This run uses the ASAP7 PDK with modified .lib files. The gates' delay, capacitance and power values were changed, so the results differ from those of the original ASAP7. The other PDK files (.lef, .gds, wire RC) are unchanged.

File: src/rtl/pipe_pack.sv
// pipe_pack: gathers RATIO narrow input beats into one wide output word.
// A beat carrying in_last closes the word early so packets never share a word.
module pipe_pack #(
  parameter int IN_WIDTH = 64,
  parameter int RATIO    = 4,
  localparam int OUT_WIDTH = IN_WIDTH * RATIO
) (
  input  logic                 clk,
  input  logic                 reset,
  input  logic                 in_valid,
  input  logic [IN_WIDTH-1:0]  in_data,
  input  logic                 in_last,
  output logic                 in_ready,
  output logic                 out_valid,
  output logic [OUT_WIDTH-1:0] out_data,
  output logic [RATIO-1:0]     out_keep,
  output logic                 out_last,
  input  logic                 out_ready
);

  localparam int CW = $clog2(RATIO);
  localparam logic [CW-1:0] CNT_ZERO = {CW{1'b0}};
  localparam logic [CW-1:0] CNT_MAX  = CW'(RATIO - 1);

  logic [CW-1:0]        cnt_r;
  logic [CW-1:0]        cnt_nx_s;
  logic [OUT_WIDTH-1:0] data_r;
  logic [OUT_WIDTH-1:0] data_nx_s;
  logic [RATIO-1:0]     keep_r;
  logic [RATIO-1:0]     keep_nx_s;
  logic                 last_r;
  logic                 last_nx_s;
  logic                 full_r;
  logic                 full_nx_s;
  logic                 in_hs_s;
  logic                 out_hs_s;

  // A held word may be replaced in the same cycle it is retired downstream.
  assign in_ready  = !full_r || out_ready;
  assign in_hs_s   = in_valid && in_ready;
  assign out_hs_s  = full_r && out_ready;
  assign out_valid = full_r;
  assign out_data  = data_r;
  assign out_keep  = keep_r;
  assign out_last  = last_r;

  // Next-state: lane write, word completion, and retire on output handshake
  always_comb begin
    cnt_nx_s  = cnt_r;
    data_nx_s = data_r;
    keep_nx_s = keep_r;
    last_nx_s = last_r;
    full_nx_s = full_r;
    if (in_hs_s) begin
      if (cnt_r == CNT_ZERO) begin
        data_nx_s = '0;
        keep_nx_s = '0;
      end else begin
        data_nx_s = data_r;
        keep_nx_s = keep_r;
      end
      for (int k = 0; k < RATIO; k++) begin
        data_nx_s[k*IN_WIDTH +: IN_WIDTH] = (cnt_r == CW'(k)) ? in_data
                                          : data_nx_s[k*IN_WIDTH +: IN_WIDTH];
        keep_nx_s[k] = (cnt_r == CW'(k)) ? 1'b1 : keep_nx_s[k];
      end
      if ((cnt_r == CNT_MAX) || in_last) begin
        full_nx_s = 1'b1;
        last_nx_s = in_last;
        cnt_nx_s  = CNT_ZERO;
      end else begin
        full_nx_s = 1'b0;
        last_nx_s = last_r;
        cnt_nx_s  = cnt_r + CW'(1);
      end
    end else if (out_hs_s) begin
      full_nx_s = 1'b0;
    end else begin
      full_nx_s = full_r;
    end
  end

  // State registers with synchronous reset
  always_ff @(posedge clk) begin
    if (reset) begin
      cnt_r  <= CNT_ZERO;
      data_r <= '0;
      keep_r <= '0;
      last_r <= 1'b0;
      full_r <= 1'b0;
    end else begin
      cnt_r  <= cnt_nx_s;
      data_r <= data_nx_s;
      keep_r <= keep_nx_s;
      last_r <= last_nx_s;
      full_r <= full_nx_s;
    end
  end

endmodule

File: config.mk
export PLATFORM = asap7
export DESIGN_NAME = pipe_pack
export DESIGN_NICKNAME = d
export VERILOG_FILES = /design/src/rtl/pipe_pack.sv
export SDC_FILE = /design/constraint.sdc
export NUM_CORES = 1
export LEC_CHECK = 0
export BUFFER_PORTS_ARGS = -buffer_cell BUFx2_ASAP7_75t_R
export CORE_AREA = 0.8 0.8 18.8 19
export CORNER = WC
export DETAILED_ROUTE_END_ITERATION = 8
export DIE_AREA = 0 0 19.6 19.8
export GPL_ROUTABILITY_DRIVEN = 1
export HOLD_SLACK_MARGIN = 8.0
export MAX_ROUTING_LAYER = M5
export PLACE_DENSITY = 0.83
export SKIP_CTS_REPAIR_TIMING = 1
export SYNTH_ARGS = -nofsm -noshare
export SYNTH_HDL_FRONTEND = slang
export SYNTH_SLANG_ARGS = --single-unit
export TNS_END_PERCENT = 5
export WC_NLDM_LIB_FILES = /design/modified/asap7sc7p5t_AO_RVT_SS_nldm_211120.lib /design/modified/asap7sc7p5t_INVBUF_RVT_SS_nldm_220122.lib /design/modified/asap7sc7p5t_OA_RVT_SS_nldm_211120.lib /design/modified/asap7sc7p5t_SIMPLE_RVT_SS_nldm_211120.lib /design/modified/asap7sc7p5t_SEQ_RVT_SS_nldm_220123.lib
File: constraint.sdc
# times in ps, capacitances in fF
create_clock -name clk -period 395 [get_ports clk]
set_clock_uncertainty 20 [all_clocks]
set_input_delay 59.25 -clock clk [delete_from_list [all_inputs] [get_ports clk]]
set_output_delay 59.25 -clock clk [all_outputs]
set_load 5 [all_outputs]
File: asap7_excerpts/config.mk
# From asap7/config.mk (excerpt)
# A value set with ?= is a default, which the design's own settings replace.
export DONT_USE_CELLS          = *x1p*_ASAP7* *xp*_ASAP7*
export DONT_USE_CELLS          += SDF* ICG*
export PLACE_DENSITY ?= 0.60
export MIN_ROUTING_LAYER       ?= M2
export MIN_CLK_ROUTING_LAYER   ?= M4
export MAX_ROUTING_LAYER       ?= M7
File: asap7_excerpts/tech.lef
# From asap7/lef/asap7_tech_1x_201209.lef (excerpt)
LAYER M1
  TYPE ROUTING ;
  DIRECTION VERTICAL ;
  PITCH 0.036 ;
  WIDTH 0.018 ;
END M1
LAYER M2
  TYPE ROUTING ;
  DIRECTION HORIZONTAL ;
  WIDTH 0.018 ;
  PITCH 0.045 0.036 ;
END M2
LAYER M3
  TYPE ROUTING ;
  DIRECTION VERTICAL ;
  PITCH 0.036 ;
  WIDTH 0.018 ;
END M3
LAYER M4
  TYPE ROUTING ;
  DIRECTION HORIZONTAL ;
  PITCH 0.048 ;
  WIDTH 0.024 ;
END M4
LAYER M5
  TYPE ROUTING ;
  DIRECTION VERTICAL ;
  PITCH 0.048 ;
  WIDTH 0.024 ;
END M5
LAYER M6
  TYPE ROUTING ;
  DIRECTION HORIZONTAL ;
  PITCH 0.064 ;
  WIDTH 0.032 ;
END M6
LAYER M7
  TYPE ROUTING ;
  DIRECTION VERTICAL ;
  PITCH 0.064 ;
  WIDTH 0.032 ;
  TYPE ROUTING ;
  DIRECTION VERTICAL ;
END M7
# From asap7/lef/asap7sc7p5t_28_R_1x_220121a.lef (excerpt)
SITE asap7sc7p5t
  CLASS CORE ;
  SIZE 0.054 BY 0.270 ;
END asap7sc7p5t
File: asap7_excerpts/setRC.tcl
# From asap7/setRC.tcl (excerpt)
# kohm/um and fF/um, for estimates until the routed wires are extracted.
set_layer_rc -layer M2 -resistance 4.62311E-02 -capacitance 1.84542E-01
set_layer_rc -layer M3 -resistance 3.63251E-02 -capacitance 1.53955E-01
set_layer_rc -layer M4 -resistance 2.03083E-02 -capacitance 1.89434E-01
set_layer_rc -layer M5 -resistance 1.93005E-02 -capacitance 1.71593E-01
set_layer_rc -layer M6 -resistance 1.18619E-02 -capacitance 1.76146E-01
set_layer_rc -layer M7 -resistance 1.25311E-02 -capacitance 1.47030E-01
set_wire_rc -signal -resistance 3.23151E-02 -capacitance 1.73323E-01
set_wire_rc -clock -resistance 5.13971E-02 -capacitance 1.44549E-01
File: asap7_excerpts/modified/cells.lib
/* modified .lib: these are not the original PDK's values */
/* An excerpt, not the whole library; the values are the modified ones that the flow read. Cells:
   for some kinds of gate, the type with the most instances after synthesis of the first run. Some
   cells of the worst setup path after layout of the first run are included. Delay tables are given
   for some arcs of that path, cut to the rows and columns near its slews and loads. Of an arc's
   conditions, only those that set its delay on the path are kept. Further tables are examples, with
   their first few index points only. Units and nominal conditions, the same in each file, are given
   once. Other cells, attributes and tables are omitted. */
/* /design/modified/asap7sc7p5t_AO_RVT_SS_nldm_211120.lib (modified) */
library (asap7sc7p5t_AO_RVT_SS_nldm_211120) {
  delay_model : table_lookup;
  capacitive_load_unit (1,ff);
  leakage_power_unit : "1pW";
  time_unit : "1ps";
  voltage_unit : "1V";
  nom_voltage : 0.63;
  lu_table_template (delay_template_7x7_x1) {
    variable_1 : input_net_transition;
    variable_2 : total_output_net_capacitance;
  }
  cell (AO21x1_ASAP7_75t_R) {
    area : 0.08748;
    leakage_power () {
      value : 1467.92;
    }
    pin (Y) {
      direction : output;
      function : "(A1 * A2) + (B)";
    }
    pin (A1) {
      direction : input;
      capacitance : 0.39617;
    }
    pin (A2) {
      direction : input;
      capacitance : 0.406754;
    }
    pin (B) {
      direction : input;
      capacitance : 0.407439;
    }
  }
  cell (AO22x1_ASAP7_75t_R) {
    area : 0.13122;
    pin (Y) {
      direction : output;
      function : "(A1 * A2) + (B1 * B2)";
      timing () {
        related_pin : "B1";
        timing_sense : positive_unate;
        timing_type : combinational;
        when : "(!A1 * A2 * B2)";
        cell_rise (delay_template_7x7_x1) {
          index_1 ("80, 160");
          index_2 ("0.72, 1.44, 2.88");
          values ( \
            "35.7155, 40.2808, 48.2343", \
            "44.2463, 49.0177, 57.1769" \
          );
        }
      }
    }
    pin (A1) {
      direction : input;
      capacitance : 0.26751;
    }
    pin (A2) {
      direction : input;
      capacitance : 0.293123;
    }
    pin (B1) {
      direction : input;
      capacitance : 0.284754;
    }
    pin (B2) {
      direction : input;
      capacitance : 0.304443;
    }
  }
}
/* /design/modified/asap7sc7p5t_INVBUF_RVT_SS_nldm_220122.lib (modified) */
library (asap7sc7p5t_INVBUF_RVT_SS_nldm_211120) {
  lu_table_template (delay_template_7x7_x1) {
    variable_1 : input_net_transition;
    variable_2 : total_output_net_capacitance;
  }
  cell (BUFx2_ASAP7_75t_R) {
    area : 0.0729;
    leakage_power () {
      value : 2659.12;
    }
    pin (Y) {
      direction : output;
      function : "A";
      timing () {
        related_pin : "A";
        timing_sense : positive_unate;
        timing_type : combinational;
        cell_rise (delay_template_7x7_x1) {
          index_1 ("5, 10, 20");
          index_2 ("1.44, 2.88");
          values ( \
            "25.1393, 30.5959", \
            "27.0933, 32.5744", \
            "30.7939, 36.2255" \
          );
        }
      }
    }
    pin (A) {
      direction : input;
      capacitance : 0.34442;
    }
  }
  cell (BUFx6f_ASAP7_75t_R) {
    area : 0.1458;
    pin (Y) {
      direction : output;
      function : "A";
      timing () {
        related_pin : "A";
        timing_sense : positive_unate;
        timing_type : combinational;
        cell_rise (delay_template_7x7_x1) {
          index_1 ("20, 40, 80");
          index_2 ("11.52, 23.04, 46.08, 92.16");
          values ( \
            "37.6054, 50.6896, 76.431, 127.608", \
            "44.4663, 57.5413, 83.2569, 134.426", \
            "54.328, 67.4541, 93.223, 144.33" \
          );
        }
        cell_fall (delay_template_7x7_x1) {
          index_1 ("10, 20, 40");
          index_2 ("11.52, 23.04");
          values ( \
            "35.2536, 45.5585", \
            "38.9732, 49.2683", \
            "46.0536, 56.3119" \
          );
        }
      }
    }
    pin (A) {
      direction : input;
      capacitance : 0.761083;
    }
  }
  cell (INVx1_ASAP7_75t_R) {
    area : 0.04374;
    leakage_power () {
      value : 933.449;
    }
    pin (Y) {
      direction : output;
      function : "!A";
      timing () {
        related_pin : "A";
        timing_sense : negative_unate;
        timing_type : combinational;
        cell_rise (delay_template_7x7_x1) {
          index_1 ("5, 10");
          index_2 ("0.72, 1.44, 2.88");
          values ( \
            "8.44563, 12.4298, 20.2969", \
            "9.94968, 13.9613, 21.8374" \
          );
        }
      }
    }
    pin (A) {
      direction : input;
      capacitance : 0.457225;
    }
  }
}
/* /design/modified/asap7sc7p5t_OA_RVT_SS_nldm_211120.lib (modified) */
library (asap7sc7p5t_OA_RVT_SS_nldm_211120) {
  lu_table_template (delay_template_7x7_x1) {
    variable_1 : input_net_transition;
    variable_2 : total_output_net_capacitance;
  }
  power_lut_template (power_template_7x7_x1) {
    variable_1 : input_transition_time;
    variable_2 : total_output_net_capacitance;
  }
  cell (OA21x2_ASAP7_75t_R) {
    area : 0.10206;
    leakage_power () {
      value : 2345.94;
    }
    pin (Y) {
      direction : output;
      function : "(A1 * B) + (A2 * B)";
      timing () {
        related_pin : "A2";
        timing_sense : positive_unate;
        timing_type : combinational;
        cell_rise (delay_template_7x7_x1) {
          index_1 ("10, 20");
          index_2 ("1.44, 2.88");
          values ( \
            "30.8264, 36.5732", \
            "34.0802, 39.7685" \
          );
        }
      }
      internal_power () {
        related_pin : "B";
        when : "(!A1 * A2)";
        rise_power (power_template_7x7_x1) {
          index_1 ("5, 10, 20");
          index_2 ("1.44, 2.88, 5.76");
          values ( \
            "0.165185, 0.172441, 0.179202", \
            "0.162874, 0.169874, 0.176752", \
            "0.15897, 0.16531, 0.172177" \
          );
        }
      }
    }
    pin (A1) {
      direction : input;
      capacitance : 0.466835;
    }
    pin (A2) {
      direction : input;
      capacitance : 0.494061;
    }
    pin (B) {
      direction : input;
      capacitance : 0.483763;
    }
  }
}
/* /design/modified/asap7sc7p5t_SIMPLE_RVT_SS_nldm_211120.lib (modified) */
library (asap7sc7p5t_SIMPLE_RVT_SS_nldm_211120) {
  lu_table_template (delay_template_7x7_x1) {
    variable_1 : input_net_transition;
    variable_2 : total_output_net_capacitance;
  }
  power_lut_template (power_template_7x7_x1) {
    variable_1 : input_transition_time;
    variable_2 : total_output_net_capacitance;
  }
  cell (AND3x1_ASAP7_75t_R) {
    area : 0.08748;
    leakage_power () {
      value : 1296.71;
    }
    pin (Y) {
      direction : output;
      function : "(A * B * C)";
      timing () {
        related_pin : "A";
        timing_sense : positive_unate;
        timing_type : combinational;
        cell_rise (delay_template_7x7_x1) {
          index_1 ("5, 10, 20");
          index_2 ("0.72, 1.44, 2.88");
          values ( \
            "33.6575, 39.7803, 50.4025", \
            "34.928, 41.0147, 51.6672", \
            "37.8402, 43.9448, 54.5898" \
          );
        }
      }
    }
    pin (A) {
      direction : input;
      capacitance : 0.526721;
    }
    pin (B) {
      direction : input;
      capacitance : 0.490688;
    }
    pin (C) {
      direction : input;
      capacitance : 0.489929;
    }
  }
  cell (NAND2x1_ASAP7_75t_R) {
    area : 0.08748;
    leakage_power () {
      value : 1407.46;
    }
    pin (Y) {
      direction : output;
      function : "(!A) + (!B)";
      timing () {
        related_pin : "A";
        timing_sense : negative_unate;
        timing_type : combinational;
        cell_rise (delay_template_7x7_x1) {
          index_1 ("5, 10");
          index_2 ("0.72, 1.44");
          values ( \
            "16.1529, 21.2748", \
            "17.9272, 23.0931" \
          );
        }
      }
    }
    pin (A) {
      direction : input;
      capacitance : 0.897152;
    }
    pin (B) {
      direction : input;
      capacitance : 0.896711;
    }
  }
  cell (NOR2x1_ASAP7_75t_R) {
    area : 0.08748;
    leakage_power () {
      value : 2123.47;
    }
    pin (Y) {
      direction : output;
      function : "(!A * !B)";
      timing () {
        related_pin : "A";
        timing_sense : negative_unate;
        timing_type : combinational;
        cell_rise (delay_template_7x7_x1) {
          index_1 ("5, 10");
          index_2 ("0.72, 1.44, 2.88");
          values ( \
            "12.5502, 16.7353, 25.0142", \
            "14.0191, 18.2353, 26.5481" \
          );
        }
      }
      internal_power () {
        related_pin : "B";
        rise_power (power_template_7x7_x1) {
          index_1 ("5, 10");
          index_2 ("0.72, 1.44, 2.88");
          values ( \
            "0.257851, 0.261603, 0.263664", \
            "0.250937, 0.255439, 0.259204" \
          );
        }
      }
    }
    pin (A) {
      direction : input;
      capacitance : 0.883793;
    }
    pin (B) {
      direction : input;
      capacitance : 0.898315;
    }
  }
  cell (OR3x1_ASAP7_75t_R) {
    area : 0.08748;
    leakage_power () {
      value : 2103.05;
    }
    pin (Y) {
      direction : output;
      function : "(A) + (B) + (C)";
      timing () {
        related_pin : "A";
        timing_sense : positive_unate;
        timing_type : combinational;
        cell_rise (delay_template_7x7_x1) {
          index_1 ("5, 10, 20");
          index_2 ("0.72, 1.44, 2.88");
          values ( \
            "20.2133, 25.3341, 35.1465", \
            "22.0458, 27.1917, 37.0504", \
            "25.7002, 30.8189, 40.5655" \
          );
        }
      }
    }
    pin (A) {
      direction : input;
      capacitance : 0.538195;
    }
    pin (B) {
      direction : input;
      capacitance : 0.500685;
    }
    pin (C) {
      direction : input;
      capacitance : 0.501196;
    }
  }
  cell (XOR2x2_ASAP7_75t_R) {
    area : 0.16038;
    leakage_power () {
      value : 2995.29;
    }
    pin (Y) {
      direction : output;
      function : "(A * !B) + (!A * B)";
      timing () {
        related_pin : "A";
        timing_sense : negative_unate;
        timing_type : combinational;
        when : "B";
        cell_rise (delay_template_7x7_x1) {
          index_1 ("40, 80");
          index_2 ("1.44, 2.88, 5.76");
          values ( \
            "63.3414, 69.807, 80.9675", \
            "72.9983, 79.4592, 90.6647" \
          );
        }
      }
    }
    pin (A) {
      direction : input;
      capacitance : 0.703222;
    }
    pin (B) {
      direction : input;
      capacitance : 0.747959;
    }
  }
}
/* /design/modified/asap7sc7p5t_SEQ_RVT_SS_nldm_220123.lib (modified) */
library (asap7sc7p5t_SEQ_RVT_SS_nldm_220123) {
  lu_table_template (delay_template_7x7) {
    variable_1 : input_net_transition;
    variable_2 : total_output_net_capacitance;
  }
  power_lut_template (passive_power_template_7x1) {
    variable_1 : input_transition_time;
  }
  cell (DFFHQNx1_ASAP7_75t_R) {
    area : 0.2916;
    leakage_power () {
      value : 3998.26;
    }
    pin (QN) {
      direction : output;
      function : "IQN";
    }
    pin (CLK) {
      direction : input;
      capacitance : 0.334978;
      internal_power () {
        when : "(!D * !QN)";
        fall_power (passive_power_template_7x1) {
          index_1 ("5, 10, 20");
          values ( \
            "0.500945, 0.498611, 0.494063" \
          );
        }
      }
    }
    pin (D) {
      direction : input;
      capacitance : 0.393545;
    }
    ff (IQN,IQNN) {
      clocked_on : "CLK";
      next_state : "!D";
    }
  }
  cell (DFFHQNx2_ASAP7_75t_R) {
    area : 0.30618;
    pin (QN) {
      direction : output;
      function : "IQN";
      timing () {
        related_pin : "CLK";
        timing_sense : non_unate;
        timing_type : rising_edge;
        cell_fall (delay_template_7x7) {
          index_1 ("5, 10, 20");
          index_2 ("1.44, 2.88");
          values ( \
            "51.6462, 57.2563", \
            "52.7805, 58.3622", \
            "54.8686, 60.4874" \
          );
        }
      }
    }
    pin (CLK) {
      direction : input;
      capacitance : 0.336128;
    }
    pin (D) {
      direction : input;
      capacitance : 0.39381;
    }
    ff (IQN,IQNN) {
      clocked_on : "CLK";
      next_state : "!D";
    }
  }
}
The following results are with the modified .lib, not the original.
== After elaboration in Yosys (flattened, before gate mapping) ==
Cells that the tools add are included.
Storage, ports and cells
  output and inout bits: 263
  input bits: 69
  register bits: 264
  logic and storage cells: 44
Cells by class
  $add $sub $neg: 1
  reduce and logical (&&, ||, !) cells: 15
  multiplexer cells: 14
  equal/unequal tests: 3
Operators by type and width (count)
  $mux 256: 1
  $mux 64: 4
  $reduce_and 2->1: 5
  $reduce_bool 2->1: 4
  $mux 1: 7
  $eq 2x2->1 const B: 2
  $mux 4: 1
  $add 2x1->2 const B: 1
  $eq 2x1->1 const B: 1
  $logic_and 1x1->1: 2
  $logic_not 2->1: 1
  $logic_or 1x1->1: 2
  $mux 2: 1
  $logic_not 1->1: 1

== Longest topological paths before layout ==
Gate-level depths: netlist of the first run.
  depth after elaboration: 4
  mapped depth: 8
  depth with buffers taken out: 3

== Worst setup path before layout of the first run ==
No wires, ideal clock.
  path kind: input port to flip-flop
  from: input port reset
  to: register data_r[28], in the netlist out_data[28]
  library setup time: 16.2 ps
  data arrival time: 286.6 ps
  stages: 7
  required time: 358.8 ps
  path buffers: 4
  setup slack: 72.2 ps
  cells stage by stage: BUFx3 INVx2 BUFx2 BUFx2 AND4x1 AO21x1 BUFx2
RTL lines
  start: declaration: line 9  | input logic reset,
  end signal: assignment: line 93  | data_r <= data_nx_s;
  end: declaration: line 27  | logic [OUT_WIDTH-1:0] data_r;

== Worst setup path after layout of the first run ==
  from: register cnt_r[1]
  to: register data_r[199], in the netlist out_data[199]
On the way
  word-level cells in the longest chain between the ends: 3
  elaborated cells between the ends (all ways): 5
  those cells by class: eq/ne: 1; mux: 1; reduce/logical: 3
RTL lines
  start: declaration: line 25  | logic [CW-1:0] cnt_r;
  start signal: assignment: line 92  | cnt_r <= cnt_nx_s;
  $eq 2x2->1 or $logic_not 2->1 (tied branches): line 63, 55
  $reduce_bool 2->1 (no line)
  $reduce_and 2->1 (no line)
Several ways; a longest one is shown, not always the timed one.
A chain may end at the register's enable or synchronous reset.

== Use of the excerpt's cells after synthesis of the first run ==
Instances and area
  DFFHQNx1: count 264, total area 76.982 um2
  INVx1: count 264, total area 11.547 um2
  NOR2x1: count 194, total area 16.971 um2
  OA21x2: count 130, total area 13.268 um2
  AND3x1: count 128, total area 11.197 um2
  BUFx2: count 117, total area 8.529 um2
  AO21x1: count 65, total area 5.686 um2
  AO22x1: count 64, total area 8.398 um2
  BUFx6f: count 12, total area 1.750 um2
  OR3x1: count 3, total area 0.262 um2
  NAND2x1: count 2, total area 0.175 um2
  XOR2x2: count 1, total area 0.160 um2
  other types (15): count 194, total area 20.135 um2
  all cells: count 1438, total area 175.062 um2

== Cell delays on the worst setup path of the routed design of the first run ==
Extracted parasitics: loads include the wires, and delays are computed at the effective capacitance, not at the whole load.
Launch
  path kind: flip-flop to flip-flop
  clock arrival at the launching flip-flop: 128.7 ps
Arc by arc
  DFFHQNx2: timing arc CLK to QN, edges rise to fall, input wire delay 0.0 ps, input transition 18.7 ps, output load 2.43 fF, arc delay 58.4 ps
  BUFx6f: timing arc A to Y, edges fall to fall, input wire delay 0.2 ps, input transition 27.0 ps, output load 19.63 fF, arc delay 44.1 ps
  XOR2x2: timing arc A to Y, edges fall to rise, input wire delay 2.6 ps, input transition 48.1 ps, output load 0.59 fF, arc delay 61.5 ps
  OA21x2: timing arc A2 to Y, edges rise to rise, input wire delay 0.0 ps, input transition 16.0 ps, output load 2.10 fF, arc delay 35.3 ps
  BUFx6f: timing arc A to Y, edges rise to rise, input wire delay 0.4 ps, input transition 24.3 ps, output load 23.84 fF, arc delay 40.2 ps
  AO22x1: timing arc B1 to Y, edges rise to rise, input wire delay 29.0 ps, input transition 111.3 ps, output load 0.46 fF, arc delay 37.4 ps
  BUFx2: timing arc A to Y, edges rise to rise, input wire delay 0.0 ps, input transition 14.5 ps, output load 1.20 fF, arc delay 27.8 ps
End of the path
  data arrival time: 465.6 ps
  required time: 488.7 ps
  setup slack: 23.1 ps

The following results are with the modified .lib, not the original.
==> metrics.txt, run 1 <==
fin. max-slew vios=0; Final WS setup=23.10 ps; Hold WC Path Type=in2reg; Yosys top cell by area=DFFHQNx1; clock sink count=264; Main synth FF type=DFFHQNx1; DRT Wirelength=4.264 mm; I/O Buffers=331; grt total ovfl=0; PwrDens=8508 nW/um2; Clock transition at path regs=19 ps; Avg WL per Cell=2.152 um; Die Span X=19.60 um; FF-to-FF Start=cnt_r[1]$_SDFFE_PP0P_; post-synthesis simple-gate area fraction=20.53%; Syn Area/Cell=0.1217 um2; top cells by area, synth=DFFHQNx1 44%, NOR2x1 9.7%, OA21x2 7.6%; CTS tree=done; DR iter-0 viols=303; Worst Max-Slew Pin Slew=167.7 ps; # setup viols final=0; DIE AREA=388.1 um2; Psw=0.2982 mW; layout cell share with drive strength beyond 1=42.93%; die height=19.80 um; # diodes=0; peak supply drop=3.165 mV; Unique masters post-synth=27; DRC errors left=0; cell area after layout=211.6 um2; crit path from=cnt_r[1]$_SDFFE_PP0P_; IO Pins=332; Synth async-reset ratio=0%; core box area=325.3 um2; Max-Cap Viols=0; Max Freq=2689 MHz; Net count, final=1894; post-route ant nets=0; post-layout min period=371.9 ps; cts bufs inserted=40; 1st-pass router iterations=4; via density per instance=6.829; status=finished clean; Max Buffers Root-to-Sink=3; largest net degree at the start of global routing=66; synthesized instance count=1438; vias in the first global route=11.43k; critical-path maximum fanout=46; hold path startpoint=out_ready; worst-skew pair later-pin latency=129 ps; pre-CTS WS=29.89 ps; gp weighted congestion=0.6098; register area share after synthesis=43.97%; reg2reg setup slack=23 ps; P_int=1.498 mW; RSZ-0062 raised after global routing=false; area of placed instances=186.8 um2; global-route wire length before repair=5.765 mm; # fillers=1362; Endpoint, Worst Hold=out_valid$_SDFFE_PP0P_; Fin Setup TNS=0 ps; top-area cell type share of the netlist area=43.97%; period utilization=94.15%; P&R area growth vs syn=20.85%; number of H-tree levels=2; Reg2Reg Capture Point=out_data[199]$_SDFFE_PP0P_; Logic pwr share=14.2%; Clk pwr share=45.1%; Worst EP arrival=466 ps; Pleak=3909 nW; Ys Warns=1; share of power burned in registers=40.8%; startpoint types=register; net count after synthesis=1507; switching share of power=16.57%; FF+latch count, synth=264; final hold violations=0; compound-cell area share of the yosys netlist=16.22%; Crit Path Class=reg2reg; Worst Reg-to-Reg Cells=6; main combinational cell family by area after synthesis=simple AND/OR/NAND/NOR gates; Worst setup EP type=register; XOR/XNOR share of the synthesized area=0.09161%; worst hold stages=5; All-Layer GR Usage=14.68%; vias post-DR=13.53k; starting density of the core=53.82%; Critical Path RT=489 ps; Root Buffer=BUFx4; FP Rows=67; cell area after synthesis=175.1 um2; adder-cell share of the synthesized area=0%; Max-slew headroom=47.60%; Post-DP HPWL=2.609 mm
## kinds of logic after synthesis
| family | after synthesis |
|---|---|
| compound gates | 268 |
| simple gates | 398 |
| buf+inv | 507 |
| flops | 264 |
| xor+xnor | 1 |
## registers in the layout, indices dropped and copies added, names as in the netlist
| signal | flops |
|---|---|
| cnt_r | 2 |
| out_data | 256 |
| out_keep | 4 |
| out_last | 1 |
| out_valid | 1 |
## worst max-delay path, cell delays in order (launching register included)
cell	delay, ps
DFFHQNx2	58
BUFx6f	44
XOR2x2	61
OA21x2	35
BUFx6f	40
AO22x1	37
BUFx2	28
## cells in the mapped netlist (8+ instances only)
cell      count
BUFx12f       9
OA21x2      130
BUFx3        96
DFFHQNx1    264
BUFx4f        8
NOR2x1      194
AO21x1       65
INVx1       264
AND3x1      128
AND4x1       65
BUFx2       117
AO22x1       64
BUFx6f       12
## routing by layer
| layer | wire (um) | part of all wire [%] | GRT usage, % |
|---|---|---|---|
| M2 | 1474 | 35 | 26.51 |
| M3 | 2006 | 47 | 21.30 |
| M4 | 580 | 14 | 4.367 |
| M5 | 203 | 4.8 | 3.204 |
| M6 | 0 | 0 | - |
| M7 | 0 | 0 | - |
## metrics by stage
stage	instances	hold slack, ps	total power [mW]	utilization [%]
after floorplan	1438	22.98	0.9476	-
after detailed placement	1699	24.75	0.9719	57.42
after CTS	1763	-52.32	1.762	60.15
after global routing	1981	14.59	1.832	65.04
after global placement	1699	24.60	0.9708	57.42
final	1981	23.84	1.800	65.04
## worst max-delay path by stage
stage               slack (ps)                         end  cells past startpoint
finish                      23  out_data[199]$_SDFFE_PP0P_                      6
global route                16  out_data[198]$_SDFFE_PP0P_                      6
CTS                         33                    in_ready                      2
detailed placement          30   out_data[95]$_SDFFE_PP0P_                      6
global placement            36   out_data[91]$_SDFFE_PP0P_                      6
floorplan                   72   out_data[28]$_SDFFE_PP0P_                      7
## power by group through the flow
| stage | combinational (mW) | sequential [mW] | clock (mW) |
|---|---|---|---|
| 2_1_floorplan | 0.195 | 0.752 | 0 |
| 3_3_place_gp | 0.217 | 0.754 | 0 |
| 3_5_place_dp | 0.218 | 0.754 | 0 |
| 4_1_cts | 0.218 | 0.733 | 0.811 |
| 5_1_grt | 0.262 | 0.734 | 0.836 |
| 6_report | 0.255 | 0.733 | 0.811 |
## cell usage in the layout (no fill, tap or decap), types with 38 or more instances in the layout
cell	n
BUFx6f	38
AO22x1	64
AND4x1	65
DFFHQNx1	263
AND3x1	128
OA21x2	130
AO21x1	65
INVx1	262
BUFx2	561
NOR2x1	194
## cell type report
type | count | area, um2 | share of cell area, %
tap | 134 | 3.907 | 1.847
sequential | 264 | 77.00 | 36.40
multi-input combinational | 667 | 64.50 | 30.49
inverter | 265 | 11.69 | 5.527
clock inverter | 1 | 0.05832 | 0.02757
timing repair buffer | 587 | 45.59 | 21.55
clock buffer | 63 | 8.806 | 4.163
No activity file was read; power rests on OpenSTA's default activity.
==> run 2: changes to the inputs <==
--- a/config.mk
+++ b/config.mk
@@ -6,14 +6,14 @@
 export NUM_CORES = 1
 export LEC_CHECK = 0
 export BUFFER_PORTS_ARGS = -buffer_cell BUFx2_ASAP7_75t_R
-export CORE_AREA = 0.8 0.8 18.8 19
+export CORE_AREA = 0.8 0.8 23.3 23.5
 export CORNER = WC
 export DETAILED_ROUTE_END_ITERATION = 8
-export DIE_AREA = 0 0 19.6 19.8
+export DIE_AREA = 0 0 24.1 24.3
 export GPL_ROUTABILITY_DRIVEN = 1
 export HOLD_SLACK_MARGIN = 8.0
 export MAX_ROUTING_LAYER = M5
-export PLACE_DENSITY = 0.83
+export PLACE_DENSITY = 0.58
 export SKIP_CTS_REPAIR_TIMING = 1
 export SYNTH_ARGS = -nofsm -noshare
 export SYNTH_HDL_FRONTEND = slang
==> constraint.sdc (replaced) <==
# times in ps, capacitances in fF
create_clock -name clk -period 360 [get_ports clk]
set_clock_uncertainty 20 [all_clocks]
set_input_delay 54 -clock clk [delete_from_list [all_inputs] [get_ports clk]]
set_output_delay 54 -clock clk [all_outputs]
set_load 5 [all_outputs]
The following results are with the modified .lib, not the original.
==> run 2 against run 1 <==
Cell count is 1.4% lower. Critical path depth is 1 lower. Count of clock-buffer cells in the layout down 33. Worst setup slack got worse by 7.7 ps. First-iteration DRC count decreased by 44%. Sequential share of layout area increased by 0.29 points.
==> metrics.txt, run 2 (same netlist as run 1, synthesis figures left out) <==
critical-path maximum fanout=15 (-67%); Post-DP HPWL=2.964 mm (+14%); cts bufs inserted=20 (-50%); commonest non-fill, non-tap cell in the layout=BUFx2; die height=24.30 um (+23%); FP Rows=84 (+25%); Avg WL per Cell=2.329 um (+8.2%); commonest cells after routing, fill and taps aside=504 x BUFx2, 263 x DFFHQNx1, 262 x INVx1, 194 x NOR2x1, 130 x OA21x2; DIE AREA=585.6 um2 (+51%); Final WS setup=15.44 ps (-7.659 ps); Worst EP arrival=434 ps (-31 ps); layout cell share with drive strength beyond 1=40.95% (-2.0 points); CTS tree=done; Crit-path slowest cell=OA211x2; status=finished clean; wire length on M4=416 um (-28%); core box area=509.5 um2 (+57%); largest stage delay on the critical path=78 ps (+16 ps); Net count, final=1840 (-2.9%); starting density of the core=34.36% (-19 points); Max Freq=2902 MHz (+7.9%); Pleak=3828 nW (-2.1%); fin. max-slew vios=0 (unchanged); Largest register FFs=256 (unchanged); DR iter-0 viols=170 (-44%); pre-CTS WS=9.627 ps (-20.26 ps); worst-skew pair later-pin latency=122 ps (-7 ps); startpoint types=register; I/O Buffers=331 (unchanged); vias in the first global route=11.39k (-0.33%); Fin Setup TNS=0 ps (unchanged); CP cell instances=OA211x2 > BUFx6f > BUFx6f > AND3x1 > OA21x2; Root Buffer=BUFx8; peak supply drop=3.614 mV (+14%); Crit Path Class=reg2reg; IO Pins=332 (unchanged); Max-Cap Viols=0 (unchanged); Total Power=1.957 mW (+8.7%); Max Buffers Root-to-Sink=3 (unchanged); post-route ant nets=0 (unchanged); post-layout min period=344.6 ps (-27.34 ps); Worst Max-Slew Pin Slew=173.9 ps (+6.192 ps); # diodes=0 (unchanged); DRT Wirelength=4.548 mm (+6.7%); final hold slack=12.94 ps (-10.90 ps); # setup viols final=0 (unchanged); Crit path top cell by count=BUFx6f; Clock transition at path regs=19 ps (about the same); PwrDens=9324 nW/um2 (+9.6%); Die Span X=24.10 um (+23%); number of H-tree levels=1 (-1); area of placed instances=189.1 um2 (+1.2%); global-route wire length before repair=6.300 mm (+9.3%); Critical Path RT=450 ps (-39 ps); period utilization=95.71% (+1.6 points); WL M3=2.098 mm (+4.6%); Worst setup EP type=register; # fillers=2418 (+78%); cell area after layout=209.9 um2 (-0.78%); vias post-DR=13.03k (-3.7%); Storage cell area=77.00 um2 (unchanged); Hold WC Path Type=in2reg; grt total ovfl=0 (unchanged); 1st-pass router iterations=6 (+2); DRC errors left=0 (unchanged); P&R area growth vs syn=19.90%; M2 Wirelength=1.855 mm (+26%); final hold violations=0 (unchanged); RSZ-0062 raised after global routing=false; All-Layer GR Usage=10.96% (-3.7 points); area of the multi-input gates=64.50 um2 (unchanged); Max-slew headroom=45.66% (-1.9 points); largest net degree at the start of global routing=60 (-9.1%); clock sink count=264 (unchanged); gp weighted congestion=0.5894 (-3.3%); via density per instance=6.672 (-2.3%)
run 2: cell types whose count changed in the layout (fill, tap and decap cells not counted), sizes merged:
| cell | before | now |
|---|---|---|
| CKINVDC | 0 | 1 |
| BUF | 650 | 583 |
| INV | 266 | 270 |
run 2: critical path: cells and delay by family, from the launching register on:
family                 cells  cell delay (ps)
buffers and inverters      2               89
AOI/OAI and AO/OA          2              113
DFF                        1               69
and+or+nand+nor            1               30
run 2: area by class of cell:
cell class | instances | share of cell area [%]
repair buffers | 553 | 20.89
multi-input cells | 667 | 30.73
well taps | 168 | 2.334
inverters | 265 | 5.578
flip-flops and latches | 264 | 36.68
clock buffers | 30 | 3.480
clock inverters | 6 | 0.3056
run 2: report_power, final:
part           total [mW]  switching (mW)  internal [mW]
clock               0.862           0.206          0.655
combinational       0.290           0.121          0.166
sequential          0.805          0.0115          0.793
total                1.96           0.339           1.61
run 2: final timing paths:
check	from	endpoint	slack (ps)	cells after the start
setup / recovery	cnt_r[1]$_SDFFE_PP0P_	out_data[95]$_SDFFE_PP0P_	15	5
setup reg to reg	cnt_r[1]$_SDFFE_PP0P_	out_data[95]$_SDFFE_PP0P_	15	5
hold / removal	in_data[43]	out_data[235]$_SDFFE_PP0P_	13	4
hold reg to reg	out_keep[0]$_SDFFE_PP0P_	out_keep[0]$_SDFFE_PP0P_	26	1
run 2: per-stage QoR:
| step | util, % | cells |
|---|---|---|
| 6_report | 41.20 | 1953 |
| 5_1_grt | 41.20 | 1953 |
| 4_1_cts | 38.68 | 1778 |
| 3_5_place_dp | 37.12 | 1742 |
| 3_3_place_gp | 37.12 | 1742 |
| 2_1_floorplan | - | 1438 |
run 2: layer usage:
metal / share of wire, % / track usage (%)
M2: 41 / 19.99
M5: 3.9 / 2.185
M7: 0 / -
M6: 0 / -
M3: 46 / 16.19
M4: 9.1 / 2.784
